**src/rtl/dot_acc_if.sv**
```systemverilog
// Product-in / frame-result-out handshake bundle for dot_acc.
// The slave modport is the accumulator side.
interface dot_acc_if #(
  parameter int PW = 6,
  parameter int AW = 8
);
  logic          in_valid;
  logic          in_ready;
  logic [PW-1:0] p;
  logic          out_valid;
  logic          out_ready;
  logic [AW-1:0] sum;
  logic          ovf;

  modport master (
    output in_valid, p, out_ready,
    input  in_ready, out_valid, sum, ovf
  );

  modport slave (
    input  in_valid, p, out_ready,
    output in_ready, out_valid, sum, ovf
  );
endinterface

```
**src/rtl/dot_acc.sv**
```systemverilog
// Frame accumulator behind the 3-bit multiplier: sums LEN products,
// then holds the frame sum and sticky carry flag until taken.
module dot_acc #(
  parameter int PW  = 6,
  parameter int LEN = 4,
  parameter int AW  = 8
) (
  input  logic     clk,
  input  logic     rst_n,
  input  logic     clr,
  dot_acc_if.slave bus,
  output logic     busy
);
  localparam int CW = $clog2(LEN);
  localparam int SW = AW + 1;
  localparam logic [CW-1:0] LAST = CW'(LEN - 1);

  typedef enum logic {ACC, HOLD} state_t;

  state_t        state_q, state_d;
  logic [AW-1:0] acc_q, acc_d;
  logic [AW-1:0] sum_q, sum_d;
  logic [CW-1:0] cnt_q, cnt_d;
  logic          ovf_acc_q, ovf_acc_d;
  logic          ovf_q, ovf_d;
  logic          in_ready;
  logic          accept;
  logic          last;
  logic [AW:0]   add;

  // clr masks in_ready so an abort never swallows a product
  assign in_ready = (state_q == ACC) && !clr;
  assign accept   = bus.in_valid && in_ready;
  assign last     = (cnt_q == LAST);
  assign add      = {1'b0, acc_q} + SW'(bus.p);

  assign bus.in_ready  = in_ready;
  assign bus.out_valid = (state_q == HOLD);
  assign bus.sum       = sum_q;
  assign bus.ovf       = ovf_q;
  assign busy          = (cnt_q != '0);

  always_comb begin
    state_d   = state_q;
    acc_d     = acc_q;
    cnt_d     = cnt_q;
    ovf_acc_d = ovf_acc_q;
    sum_d     = sum_q;
    ovf_d     = ovf_q;
    unique case (1'b1)
      clr: begin
        state_d   = ACC;
        acc_d     = '0;
        cnt_d     = '0;
        ovf_acc_d = 1'b0;
      end
      accept && last: begin
        sum_d     = add[AW-1:0];
        ovf_d     = ovf_acc_q | add[AW];
        acc_d     = '0;
        cnt_d     = '0;
        ovf_acc_d = 1'b0;
        state_d   = HOLD;
      end
      accept && !last: begin
        acc_d     = add[AW-1:0];
        ovf_acc_d = ovf_acc_q | add[AW];
        cnt_d     = cnt_q + 1'b1;
      end
      !clr && state_q == HOLD && bus.out_ready: begin
        state_d = ACC;
      end
      default: ;
    endcase
  end

  always_ff @(posedge clk or negedge rst_n) begin
    if (!rst_n) begin
      state_q   <= ACC;
      acc_q     <= '0;
      cnt_q     <= '0;
      ovf_acc_q <= 1'b0;
      sum_q     <= '0;
      ovf_q     <= 1'b0;
    end else begin
      state_q   <= state_d;
      acc_q     <= acc_d;
      cnt_q     <= cnt_d;
      ovf_acc_q <= ovf_acc_d;
      sum_q     <= sum_d;
      ovf_q     <= ovf_d;
    end
  end
endmodule

```
**src/flat_wrapper.sv**
```systemverilog
// flat-port wrapper written by rule: the top's interface ports become plain ports
module dot_acc_flat 
#(
  parameter int PW  = 6,
  parameter int LEN = 4,
  parameter int AW  = 8
)
  (clk, rst_n, clr, busy, bus_in_valid, bus_p, bus_out_ready, bus_in_ready, bus_out_valid, bus_sum, bus_ovf);
  dot_acc_if #(.PW(PW), .AW(AW)) bus_i ();
  input  logic clk;
  input  logic rst_n;
  input  logic clr;
  output logic busy;
  input wire logic [$bits(bus_i.in_valid)-1:0] bus_in_valid;
  input wire logic [$bits(bus_i.p)-1:0] bus_p;
  input wire logic [$bits(bus_i.out_ready)-1:0] bus_out_ready;
  output wire logic [$bits(bus_i.in_ready)-1:0] bus_in_ready;
  output wire logic [$bits(bus_i.out_valid)-1:0] bus_out_valid;
  output wire logic [$bits(bus_i.sum)-1:0] bus_sum;
  output wire logic [$bits(bus_i.ovf)-1:0] bus_ovf;
  assign bus_i.in_valid = bus_in_valid;
  assign bus_i.p = bus_p;
  assign bus_i.out_ready = bus_out_ready;
  assign bus_in_ready = bus_i.in_ready;
  assign bus_out_valid = bus_i.out_valid;
  assign bus_sum = bus_i.sum;
  assign bus_ovf = bus_i.ovf;
  dot_acc #(.PW(PW), .LEN(LEN), .AW(AW)) u_core (.clk(clk), .rst_n(rst_n), .clr(clr), .bus(bus_i), .busy(busy));
endmodule
```
**config.mk**
```make
export PLATFORM = asap7
export DESIGN_NAME = dot_acc_flat
export DESIGN_NICKNAME = d
export VERILOG_FILES = /design/src/rtl/dot_acc_if.sv /design/src/rtl/dot_acc.sv /design/src/flat_wrapper.sv
export SDC_FILE = /design/constraint.sdc
export NUM_CORES = 1
export LEC_CHECK = 0
export BUFFER_PORTS_ARGS = -buffer_cell BUFx4_ASAP7_75t_R
export CAP_MARGIN = 0
export CORE_MARGIN = 1.5
export CORE_UTILIZATION = 45
export CORNER = BC
export DETAILED_ROUTE_END_ITERATION = 10
export GPL_TIMING_DRIVEN = 0
export PLACE_DENSITY = 0.67
export SLEW_MARGIN = 10
export SYNTH_ARGS = -nofsm -noshare
export SYNTH_HDL_FRONTEND = slang
export SYNTH_SLANG_ARGS = --single-unit
```
**constraint.sdc**
```tcl
# times in ps, capacitances in fF
create_clock -name clk -period 380 [get_ports clk]
set_input_delay 57 -clock clk [delete_from_list [all_inputs] [get_ports clk]]
set_output_delay 57 -clock clk [all_outputs]
set_load 1 [all_outputs]
```
* Word level (Yosys, flattened, before mapping)
Index checks and enable logic that the tools add are counted.
** Cells by class
- Equality and inequality tests :: 1
- Add/sub/neg operators :: 2
- Bitwise logic cells :: 2
- Reductions and logical operators :: 13
- Muxes and demuxes :: 4
** Operators by type and width (count)
- 8-bit case mux with 2 select lines :: 1
- 8-bit by 6-bit adder with 9-bit output :: 1
- 1-bit logical AND :: 6
- 2-bit nonzero test :: 3
- 1-bit case mux with 2 select lines :: 2
- 2-bit case mux with 2 select lines :: 1
- 2-bit OR reduction :: 2
- 2-bit by 1-bit adder with 2-bit output, second input constant :: 1
- 2-bit == test, second input constant :: 1
- 1-bit logical NOT :: 2
- 1-bit inverter :: 1
- 1-bit bitwise OR :: 1
** Storage, ports and cells
- Input port bits :: 11
- Output and inout port bits :: 12
- Logic and storage cells :: 28
- Register bits after elaboration :: 21

* Depth between registers and ports, before layout
Gate-level depths: netlist of the first run.
- Depth after elaboration :: 6
- Gate-level depth with buffers :: 9
- Gate-level depth less buffers :: 9

* Worst setup path after synthesis of the first run
No wires, ideal clock.
- Kind :: register to register
- Start point :: reg u_core.acc_q[0]
- End point :: reg u_core.sum_q[6] (netlist: u_core.bus.sum[6])
- Period minus slack after synthesis :: 213.4 ps
- Stages on the path, launching flop included :: 10
- Data required time :: 365.3 ps
- Library setup time :: 14.7 ps
- Arrival :: 198.7 ps
- Slack :: 166.6 ps
- Path buffers :: 0
- Cell sequence :: DFFASRHQNx1 > INVx1 > AND2x2 > FAx1 > INVx1 > MAJx2 > AO221x1 > AND2x2 > XNOR2x2 > OA21x2
** On the way
- Cells in the longest elaborated chain, start to end :: 1
** RTL lines
- start, declared :: line dot_acc.sv:21 : logic [AW-1:0] acc_q, acc_d;
- start signal, assigned :: line dot_acc.sv:80 : acc_q <= '0;
- start signal, assigned :: line dot_acc.sv:87 : acc_q <= acc_d;
- 8-bit by 6-bit adder with 9-bit output :: line dot_acc.sv:35 : assign add = {1'b0, acc_q} + SW'(bus.p);
- end signal, assigned :: line dot_acc.sv:90 : sum_q <= sum_d;
- end, declared :: line dot_acc.sv:22 : logic [AW-1:0] sum_q, sum_d;
Every way passes these cells.
A chain may end at the register's enable or synchronous reset.

* Final worst setup path of the first run
Ends and elaborated chain as after synthesis.

==> flow_metrics.env, run 1 <==
export IMPL_status="complete, no violations"
export IMPL_synth_simple_area_share_pct=19.4
export IMPL_skew_ps=2.64
export IMPL_pre_cts_ws_ps=141
export IMPL_num_rows=25
export IMPL_maxSlewHeadroom_pct=82.8
export IMPL_tns_ps=0
export IMPL_start_util_pct=46.1
export IMPL_fin_util_pct=56.4
export IMPL_synth_fa_ha_area_share_pct=2.18
export IMPL_async_reset_ff_share_pct=100
export IMPL_insertion_delay_ps=35
export IMPL_dieWidth_um=9.89
export IMPL_n_fill_cell=262
export IMPL_setup_viol=0
export IMPL_period_share_pct=59.6
export IMPL_firstDrtPassIters=4
export IMPL_fmax_mhz=4420
export IMPL_cts_root_buf="BUFx2"
export IMPL_synth_compound_area_share_pct=24.5
export IMPL_ys_top_cells_by_area="DFFASRHQNx1, XNOR2x2, AND3x1"
export IMPL_port_buffers=21
export IMPL_netlist_area_sq_um=21.4
export IMPL_cts_made_buffers=3
export IMPL_p_leak_nw=14.1
export IMPL_yosys_area_top_type_share_pct=37.3
export IMPL_worst_pin_slew_ps=55.1
export IMPL_die_y_um=9.89
export IMPL_path_clk_slew_ps=27
export IMPL_io_pin_count=23
export IMPL_grt_pass1_wl_um=653
export IMPL_place_hpwl_um=316
export IMPL_drv_slew=0
export IMPL_synth_area_per_cell_sq_um=0.141
export IMPL_drc=0
export IMPL_wire_per_inst_um=1.61
export IMPL_cp_required_ps=403
export IMPL_vdd_drop_max_mv=1.71
export IMPL_fin_crit_ps=226
export IMPL_gp_congestion=0.484
export IMPL_ys_ff_latch=21
export IMPL_layout_common_cells="BUFx4, DFFASRHQNx1, TIEHIx1"
export IMPL_cts_tree="done"
export IMPL_maxCapViolations=0
export IMPL_drive_above_1_share_pct=39.3
export IMPL_postCtsSetupBuffers=0
export IMPL_cp_arrival_ps=249
export IMPL_ys_flop_type="DFFASRHQNx1"
export IMPL_hold_viol=0
export IMPL_area_delta_synth_final_pct=22.3
export IMPL_n_antenna_cell=0
export IMPL_power_density_nw_per_um2=10800
export IMPL_yosysSeqAreaShare_pct=37.3
export IMPL_ys_warn_count=1
export IMPL_wirelength_um=397
export IMPL_yosys_area_top_type="DFFASRHQNx1"
export IMPL_synth_comb_area_leader="compound AO/OA/AOI/OAI gates"
export IMPL_critPathCaptureType="register"
export IMPL_num_nets_final=209
export IMPL_crit_type="reg -> reg"
export IMPL_htree_levels=1
export IMPL_dieArea_sq_um=97.8
export IMPL_via_count=1524
export IMPL_fin_ws_ps=154
export IMPL_grt_usage_pct=5.04
export IMPL_grt_pass1_vias=1416
export IMPL_synthCells=151
export IMPL_rsz0062_at_grt="false"
export IMPL_coreArea_sq_um=46.3
export IMPL_ys_types=41
export IMPL_cts_sinks=21
export IMPL_viasPerCell=6.20
export IMPL_first_iter_violations=56
export IMPL_ant_nets=0
export IMPL_post_synth_xor_area_fraction_pct=9.08
export IMPL_cts_hold_buf=0
export IMPL_cp_start_kind="register"
export IMPL_cp_max_fo=4
export IMPL_hp_class="in -> async"
export IMPL_cts_repair_resized=0
export IMPL_cts_buffer_depth=2
export IMPL_grt_overflow_total=0
export IMPL_grt_max_degree=22
power by group:
part	internal (W)	switching [W]
Combinational	0.0000781	0.0000608
Sequential	0.0000888	0.0000143
Clock	0.0000141	0.0000261
Total	0.000181	0.000101
flip-flops by register name, summed over array words and instances (netlist names):
name	count
u_core.acc_q	8
u_core.bus.sum	8
u_core.cnt_q	2
u_core.bus.out_valid	1
u_core.bus.ovf	1
u_core.ovf_acc_q	1
per-layer routing:
layer	vias up	global-route usage [%]	routed length (um)
M1	578	-	-
M2	861	10.7	157
M5	0	1.28	13
M3	67	10.8	202
M7	-	0	0
M4	18	1.48	24
M6	0	0	0
critical path: stages (launching register included):
cell	delay (ps)
DFFASRHQNx1	50
INVx1	13
AND2x2	19
FAx1	20
INVx1	11
MAJx2	22
AO221x1	21
AND2x2	20
XNOR2x2	22
OA21x2	15
per-stage QoR:
stage | total power [W] | instance area (sq um) | hold slack, ps | std cells
final | 0.000282 | 26.1 | 23.2 | 246
after global routing | 0.000293 | 26.1 | 22.5 | 246
after CTS | 0.000284 | 26.1 | 24.5 | 246
after detailed placement | 0.000245 | 25.8 | 39.2 | 242
after global placement | 0.000243 | 25.8 | 38.3 | 242
after floorplan | 0.000206 | 22.2 | 37.2 | 171
path summary, 6_finish.rpt:
kind                                       from                 to  slack, ps  depth (start not counted)
worst max-delay path            u_core.acc_q[0]  u_core.bus.sum[6]        154                          9
worst min-delay path                      rst_n    u_core.acc_q[6]         23                          1
worst max register to register  u_core.acc_q[0]  u_core.bus.sum[6]        154                          9
worst min register to register   u_core.bus.ovf     u_core.bus.ovf         39                          1
max in group asynchronous                 rst_n    u_core.cnt_q[1]        342                          1
min in group clk                            clr    u_core.cnt_q[1]         36                          2
logic make-up (layout without fill, tap and decap cells):
group,after synthesis,count (layout)
and+or+nand+nor,44,44
AOI/OAI and AO/OA,43,43
buffers and inverters,27,52
DFF,21,21
xor gates and xnor gates,12,12
adders and majority gates,3,3
other,1,21
cell usage after synthesis, types with 2 or more instances:
master,instances
INVx2,2
DFFASRHQNx1,21
OA211x2,4
OR3x1,3
OAI21x1,7
NOR2x1,5
BUFx6f,2
AOI21x1,3
XNOR2x2,9
INVx1,18
BUFx2,4
XOR2x2,2
AND2x2,8
AO21x1,8
OR2x2,3
AO22x1,5
MAJx2,2
AND3x1,10
NAND2x1,8
OA21x2,5
OAI22x1,2
area by class of cell:
cell class,count,area [sq um],area share [%]
multi-input cells,102,11.8,45.1
well taps,50,1.46,5.58
clock buffers,4,0.292,1.12
repair buffers,21,2.14,8.20
flip-flops and latches,21,7.96,30.5
plain buffers,6,0.583,2.23
inverters,21,0.991,3.79
tie cells,21,0.919,3.52
No activity file was read; power rests on OpenSTA's default activity.
==> run 2: changes to the inputs <==
clock period = 220 ps   (was 380 ps; I/O delays follow)
==> flow_metrics.env, run 2 (synthesis gave the netlist of run 1 again) <==
export IMPL_grt_max_degree=22
export IMPL_htree_levels=1
export IMPL_cp_required_ps=243
export IMPL_viasPerCell=6.19
export IMPL_seqCellArea_sq_um=7.96
export IMPL_worst_pin_slew_ps=55.6
export IMPL_p_leak_nw=14.5
export IMPL_cp_arrival_ps=237
export IMPL_path_clk_slew_ps=27
export IMPL_power_density_nw_per_um2=18600
export IMPL_fmax_mhz=4670
export IMPL_num_nets_final=212
export IMPL_wirelength_um=401
export IMPL_hp_class="in -> async"
export IMPL_period_share_pct=97.4
export IMPL_firstDrtPassIters=3
export IMPL_via_count=1542
export IMPL_critPathCaptureType="register"
export IMPL_topRoutingLayerUsed="M5"
export IMPL_hold_viol=0
export IMPL_maxSlewHeadroom_pct=82.6
export IMPL_first_iter_violations=55
export IMPL_die_y_um=9.89
export IMPL_drc=0
export IMPL_cts_tree="done"
export IMPL_wire_per_inst_um=1.61
export IMPL_rsz0062_at_grt="true"
export IMPL_io_pin_count=23
export IMPL_grt_overflow_total=0
export IMPL_finalPower_w=0.000493
export IMPL_ant_nets=0
export IMPL_grt_usage_pct=5.06
export IMPL_place_hpwl_um=316
export IMPL_cts_buffer_depth=2
export IMPL_m3_length_um=201
export IMPL_coreArea_sq_um=46.3
export IMPL_fin_crit_ps=214
export IMPL_cp_start_kind="register"
export IMPL_num_rows=25
export IMPL_insertion_delay_ps=35
export IMPL_grt_pass1_vias=1425
export IMPL_setup_viol=0
export IMPL_cts_sinks=21
export IMPL_cts_made_buffers=3
export IMPL_skew_ps=2.67
export IMPL_drive_above_1_share_pct=40.2
export IMPL_gp_congestion=0.484
export IMPL_wl_m4_um=27
export IMPL_crit_type="reg -> reg"
export IMPL_dp_cells=242
export IMPL_hold_slack_ps=10.8
export IMPL_drv_slew=0
export IMPL_area_delta_synth_final_pct=23.8
export IMPL_status="complete, no violations"
export IMPL_multi_input_area_sq_um=11.8
export IMPL_n_fill_cell=263
export IMPL_cp_max_fo=4
export IMPL_dieWidth_um=9.89
export IMPL_vdd_drop_max_mv=3.01
export IMPL_start_util_pct=46.1
export IMPL_cts_root_buf="BUFx2"
export IMPL_n_antenna_cell=0
export IMPL_grt_pass1_wl_um=655
export IMPL_maxCapViolations=0
export IMPL_layout_common_cells="BUFx4, DFFASRHQNx1, TIEHIx1"
export IMPL_fin_util_pct=57.1
export IMPL_tns_ps=0
export IMPL_wl_m2_um=158
export IMPL_stdcell_count=249
export IMPL_port_buffers=21
export IMPL_dieArea_sq_um=97.8
==> run 2: cell types whose count changed in the layout (fill, tap and decap cells not counted), sizes merged <==
| cell | delta |
|---|---|
| BUF | +3 |
==> run 2: through the flow <==
| step | setup WS [ps] | instance area (sq um) |
|---|---|---|
| final | 5.67 | 26.4 |
| after detailed placement | -1.76 | 25.8 |
| after CTS | 0.579 | 26.3 |
| after floorplan | 6.64 | 22.2 |
| after global routing | -0.330 | 26.4 |
| after global placement | -1.04 | 25.8 |
==> run 2: layout make-up <==
type                            instances  area share (%)
Buffer                                  6            2.21
Inverter                               21            3.75
Tie cell                               21            3.47
Tap cell                               50            5.52
Clock buffer                            4            1.10
Multi-Input combinational cell        102            44.8
Sequential cell                        21            30.1
Timing Repair Buffer                   24            9.05
==> run 2: power by group <==
group / total [W] / internal (W) / switching, W / leakage, nW
Clock: 0.0000695 / 0.0000244 / 0.0000451 / 0.174
Combinational: 0.000245 / 0.000138 / 0.000107 / 12.0
Sequential: 0.000178 / 0.000153 / 0.0000246 / 2.31
Total: 0.000493 / 0.000316 / 0.000177 / 14.5
==> run 2: path summary, 6_finish.rpt <==
check / start / slack (ps) / depth (start not counted) / endpoint
worst max register to register: u_core.acc_q[0] / 6 / 9 / u_core.bus.sum[6]
min in group clk: clr / 12 / 2 / u_core.cnt_q[1]
worst min register to register: u_core.bus.ovf / 39 / 1 / u_core.bus.ovf
worst min-delay path: rst_n / 11 / 2 / u_core.acc_q[6]
worst max-delay path: u_core.acc_q[0] / 6 / 9 / u_core.bus.sum[6]
max in group asynchronous: rst_n / 195 / 2 / u_core.acc_q[3]
==> run 2: layer usage <==
metal	up-vias	track usage, %
M7	-	0
M6	0	0
M5	0	1.28
M4	18	1.48
M3	69	10.9
M2	871	10.8
M1	584	-
==> run 2: timing repair <==
| action | 4_1_cts | 5_1_grt |
|---|---|---|
| pin swaps | 1 | 4 |
| hold endpoints to repair | 0 | 7 |
| resized for setup | 0 | 1 |
| setup endpoints to repair | 1 | 1 |
| hold buffers | 0 | 1 |
| setup buffers | 2 | 0 |
==> run 2: worst max-delay path, cell delays in order (launching register included) <==
cell         delay [ps]
DFFASRHQNx1          47
INVx1                12
AND2x2               18
FAx1                 18
INVx1                10
MAJx2                22
AO221x1              22
AND2x4               17
XNOR2x2              20
OA21x2               15
==> run 3: changes to the inputs <==
CTS_BUF_LIST = BUFx16f_ASAP7_75t_R   (was not set)
PLACE_DENSITY = 0.73   (was 0.67)
==> flow_metrics.env, run 3 (synthesis gave the netlist of run 1 again) <==
export IMPL_insertion_delay_ps=29
export IMPL_place_hpwl_um=318
export IMPL_n_fill_cell=270
export IMPL_fin_crit_ps=214
export IMPL_drv_slew=0
export IMPL_wire_per_inst_um=1.62
export IMPL_grt_usage_pct=5.19
export IMPL_dpl_instance_area_sq_um=25.8
export IMPL_setup_viol=0
export IMPL_io_pin_count=23
export IMPL_hp_class="in -> async"
export IMPL_area_delta_synth_final_pct=26.8
export IMPL_p_leak_nw=15.3
export IMPL_firstDrtPassIters=2
export IMPL_maxCapViolations=0
export IMPL_dieArea_sq_um=97.8
export IMPL_crit_start="u_core.acc_q[0]"
export IMPL_period_share_pct=97.4
export IMPL_die_y_um=9.89
export IMPL_r2r_start="u_core.acc_q[0]"
export IMPL_critPathCaptureType="register"
export IMPL_cp_max_fo=4
export IMPL_grt_pass1_wl_um=665
export IMPL_grt_pass1_vias=1432
export IMPL_wirelength_um=401
export IMPL_drc=0
export IMPL_gp_congestion=0.483
export IMPL_vdd_drop_max_mv=5.52
export IMPL_fmax_mhz=4660
export IMPL_cts_sinks=21
export IMPL_ant_nets=0
export IMPL_n_antenna_cell=0
export IMPL_num_rows=25
export IMPL_cts_tree="done"
export IMPL_skew_ps=1.52
export IMPL_status="complete, no violations"
export IMPL_grt_overflow_total=0
export IMPL_power_density_nw_per_um2=22400
export IMPL_grt_use_m2_pct=10.8
export IMPL_htree_levels=1
export IMPL_worst_pin_slew_ps=56.6
export IMPL_grt_max_degree=22
export IMPL_drive_above_1_share_pct=39.4
export IMPL_cts_made_buffers=3
export IMPL_viasPerCell=6.05
export IMPL_rsz0062_at_grt="true"
export IMPL_path_clk_slew_ps=8
export IMPL_hold_viol=0
export IMPL_dieWidth_um=9.89
export IMPL_first_iter_violations=20
export IMPL_crit_type="reg -> reg"
export IMPL_cp_arrival_ps=229
export IMPL_fin_ws_ps=5.63
export IMPL_start_util_pct=46.1
export IMPL_cts_root_buf="BUFx16f"
export IMPL_maxSlewHeadroom_pct=82.3
export IMPL_num_nets_final=211
export IMPL_port_buffers=21
export IMPL_use_m4_pct=1.68
export IMPL_cp_start_kind="register"
export IMPL_finalInstanceArea_sq_um=27.1
export IMPL_coreArea_sq_um=46.3
export IMPL_pre_cts_ws_ps=-2.42
export IMPL_layout_common_cells="BUFx4, DFFASRHQNx1, TIEHIx1"
export IMPL_cts_buffer_depth=2
export IMPL_via_count=1501
export IMPL_use_m3_pct=10.9
export IMPL_busiest_layer="M3"
export IMPL_cp_required_ps=235
export IMPL_cts_hold_buf=0
==> run 3: cell types whose count changed in the layout (fill, tap and decap cells not counted), sizes merged <==
| cell | change |
|---|---|
| INV | +1 |
| BUF | -2 |
==> run 3: per-layer routing <==
| layer | wire (um) | vias to the layer above |
|---|---|---|
| M5 | 15 | 0 |
| M1 | - | 581 |
| M3 | 208 | 74 |
| M4 | 32 | 16 |
| M7 | 0 | - |
| M2 | 145 | 830 |
| M6 | 0 | 0 |
==> run 3: where the power goes <==
part / leakage [nW] / internal, W / switching [W]
Combinational: 12.0 / 0.000138 / 0.000106
Sequential: 2.31 / 0.000155 / 0.0000243
Clock: 0.995 / 0.000126 / 0.0000564
Total: 15.3 / 0.000419 / 0.000187
==> run 3: final cells by class <==
cell class / instances / area [sq um] / share of cell area [%]
Sequential cell: 21 / 7.96 / 29.4
Tie cell: 21 / 0.919 / 3.39
Clock inverter: 1 / 0.0437 / 0.162
Clock buffer: 3 / 0.962 / 3.55
Multi-Input combinational cell: 102 / 11.8 / 43.7
Buffer: 6 / 0.583 / 2.15
Tap cell: 50 / 1.46 / 5.39
Timing Repair Buffer: 23 / 2.32 / 8.56
Inverter: 21 / 0.991 / 3.66
==> run 3: final timing paths <==
kind | endpoint | slack (ps) | depth (start not counted)
worst max register to register | u_core.bus.sum[6] | 6 | 9
max in group asynchronous | u_core.acc_q[6] | 198 | 1
worst min-delay path | u_core.bus.sum[0] | 11 | 1
worst max-delay path | u_core.bus.sum[6] | 6 | 9
worst min register to register | u_core.bus.ovf | 39 | 1
min in group clk | u_core.cnt_q[1] | 21 | 2
==> run 3: stage by stage <==
stage	setup TNS [ps]	cells	total power, W	util [%]	hold WS (ps)
2_1_floorplan	0	171	0.000355	-	16.1
3_3_place_gp	-0.246	242	0.000419	55.8	38.4
3_5_place_dp	-2.42	242	0.000422	55.8	38.6
4_1_cts	0	247	0.000605	58.2	11.4
5_1_grt	-3.50	248	0.000626	58.5	10.7
6_report	0	248	0.000605	58.5	10.6
==> run 3: what timing repair did <==
action                                  in CTS  in global routing
gates cloned                                 0                  0
endpoints found under the setup margin       1                  2
pin swaps                                    0                  4
resized for setup                            0                  1
setup buffers                                1                  1
==> run 3: worst max-delay path: stages, from the launching register on <==
cell         delay, ps
DFFASRHQNx1         42
INVx1               12
AND2x2              18
FAx1                20
INVx1               11
MAJx2               23
AO221x1             23
AND2x4              17
XNOR2x2             20
OA21x2              15
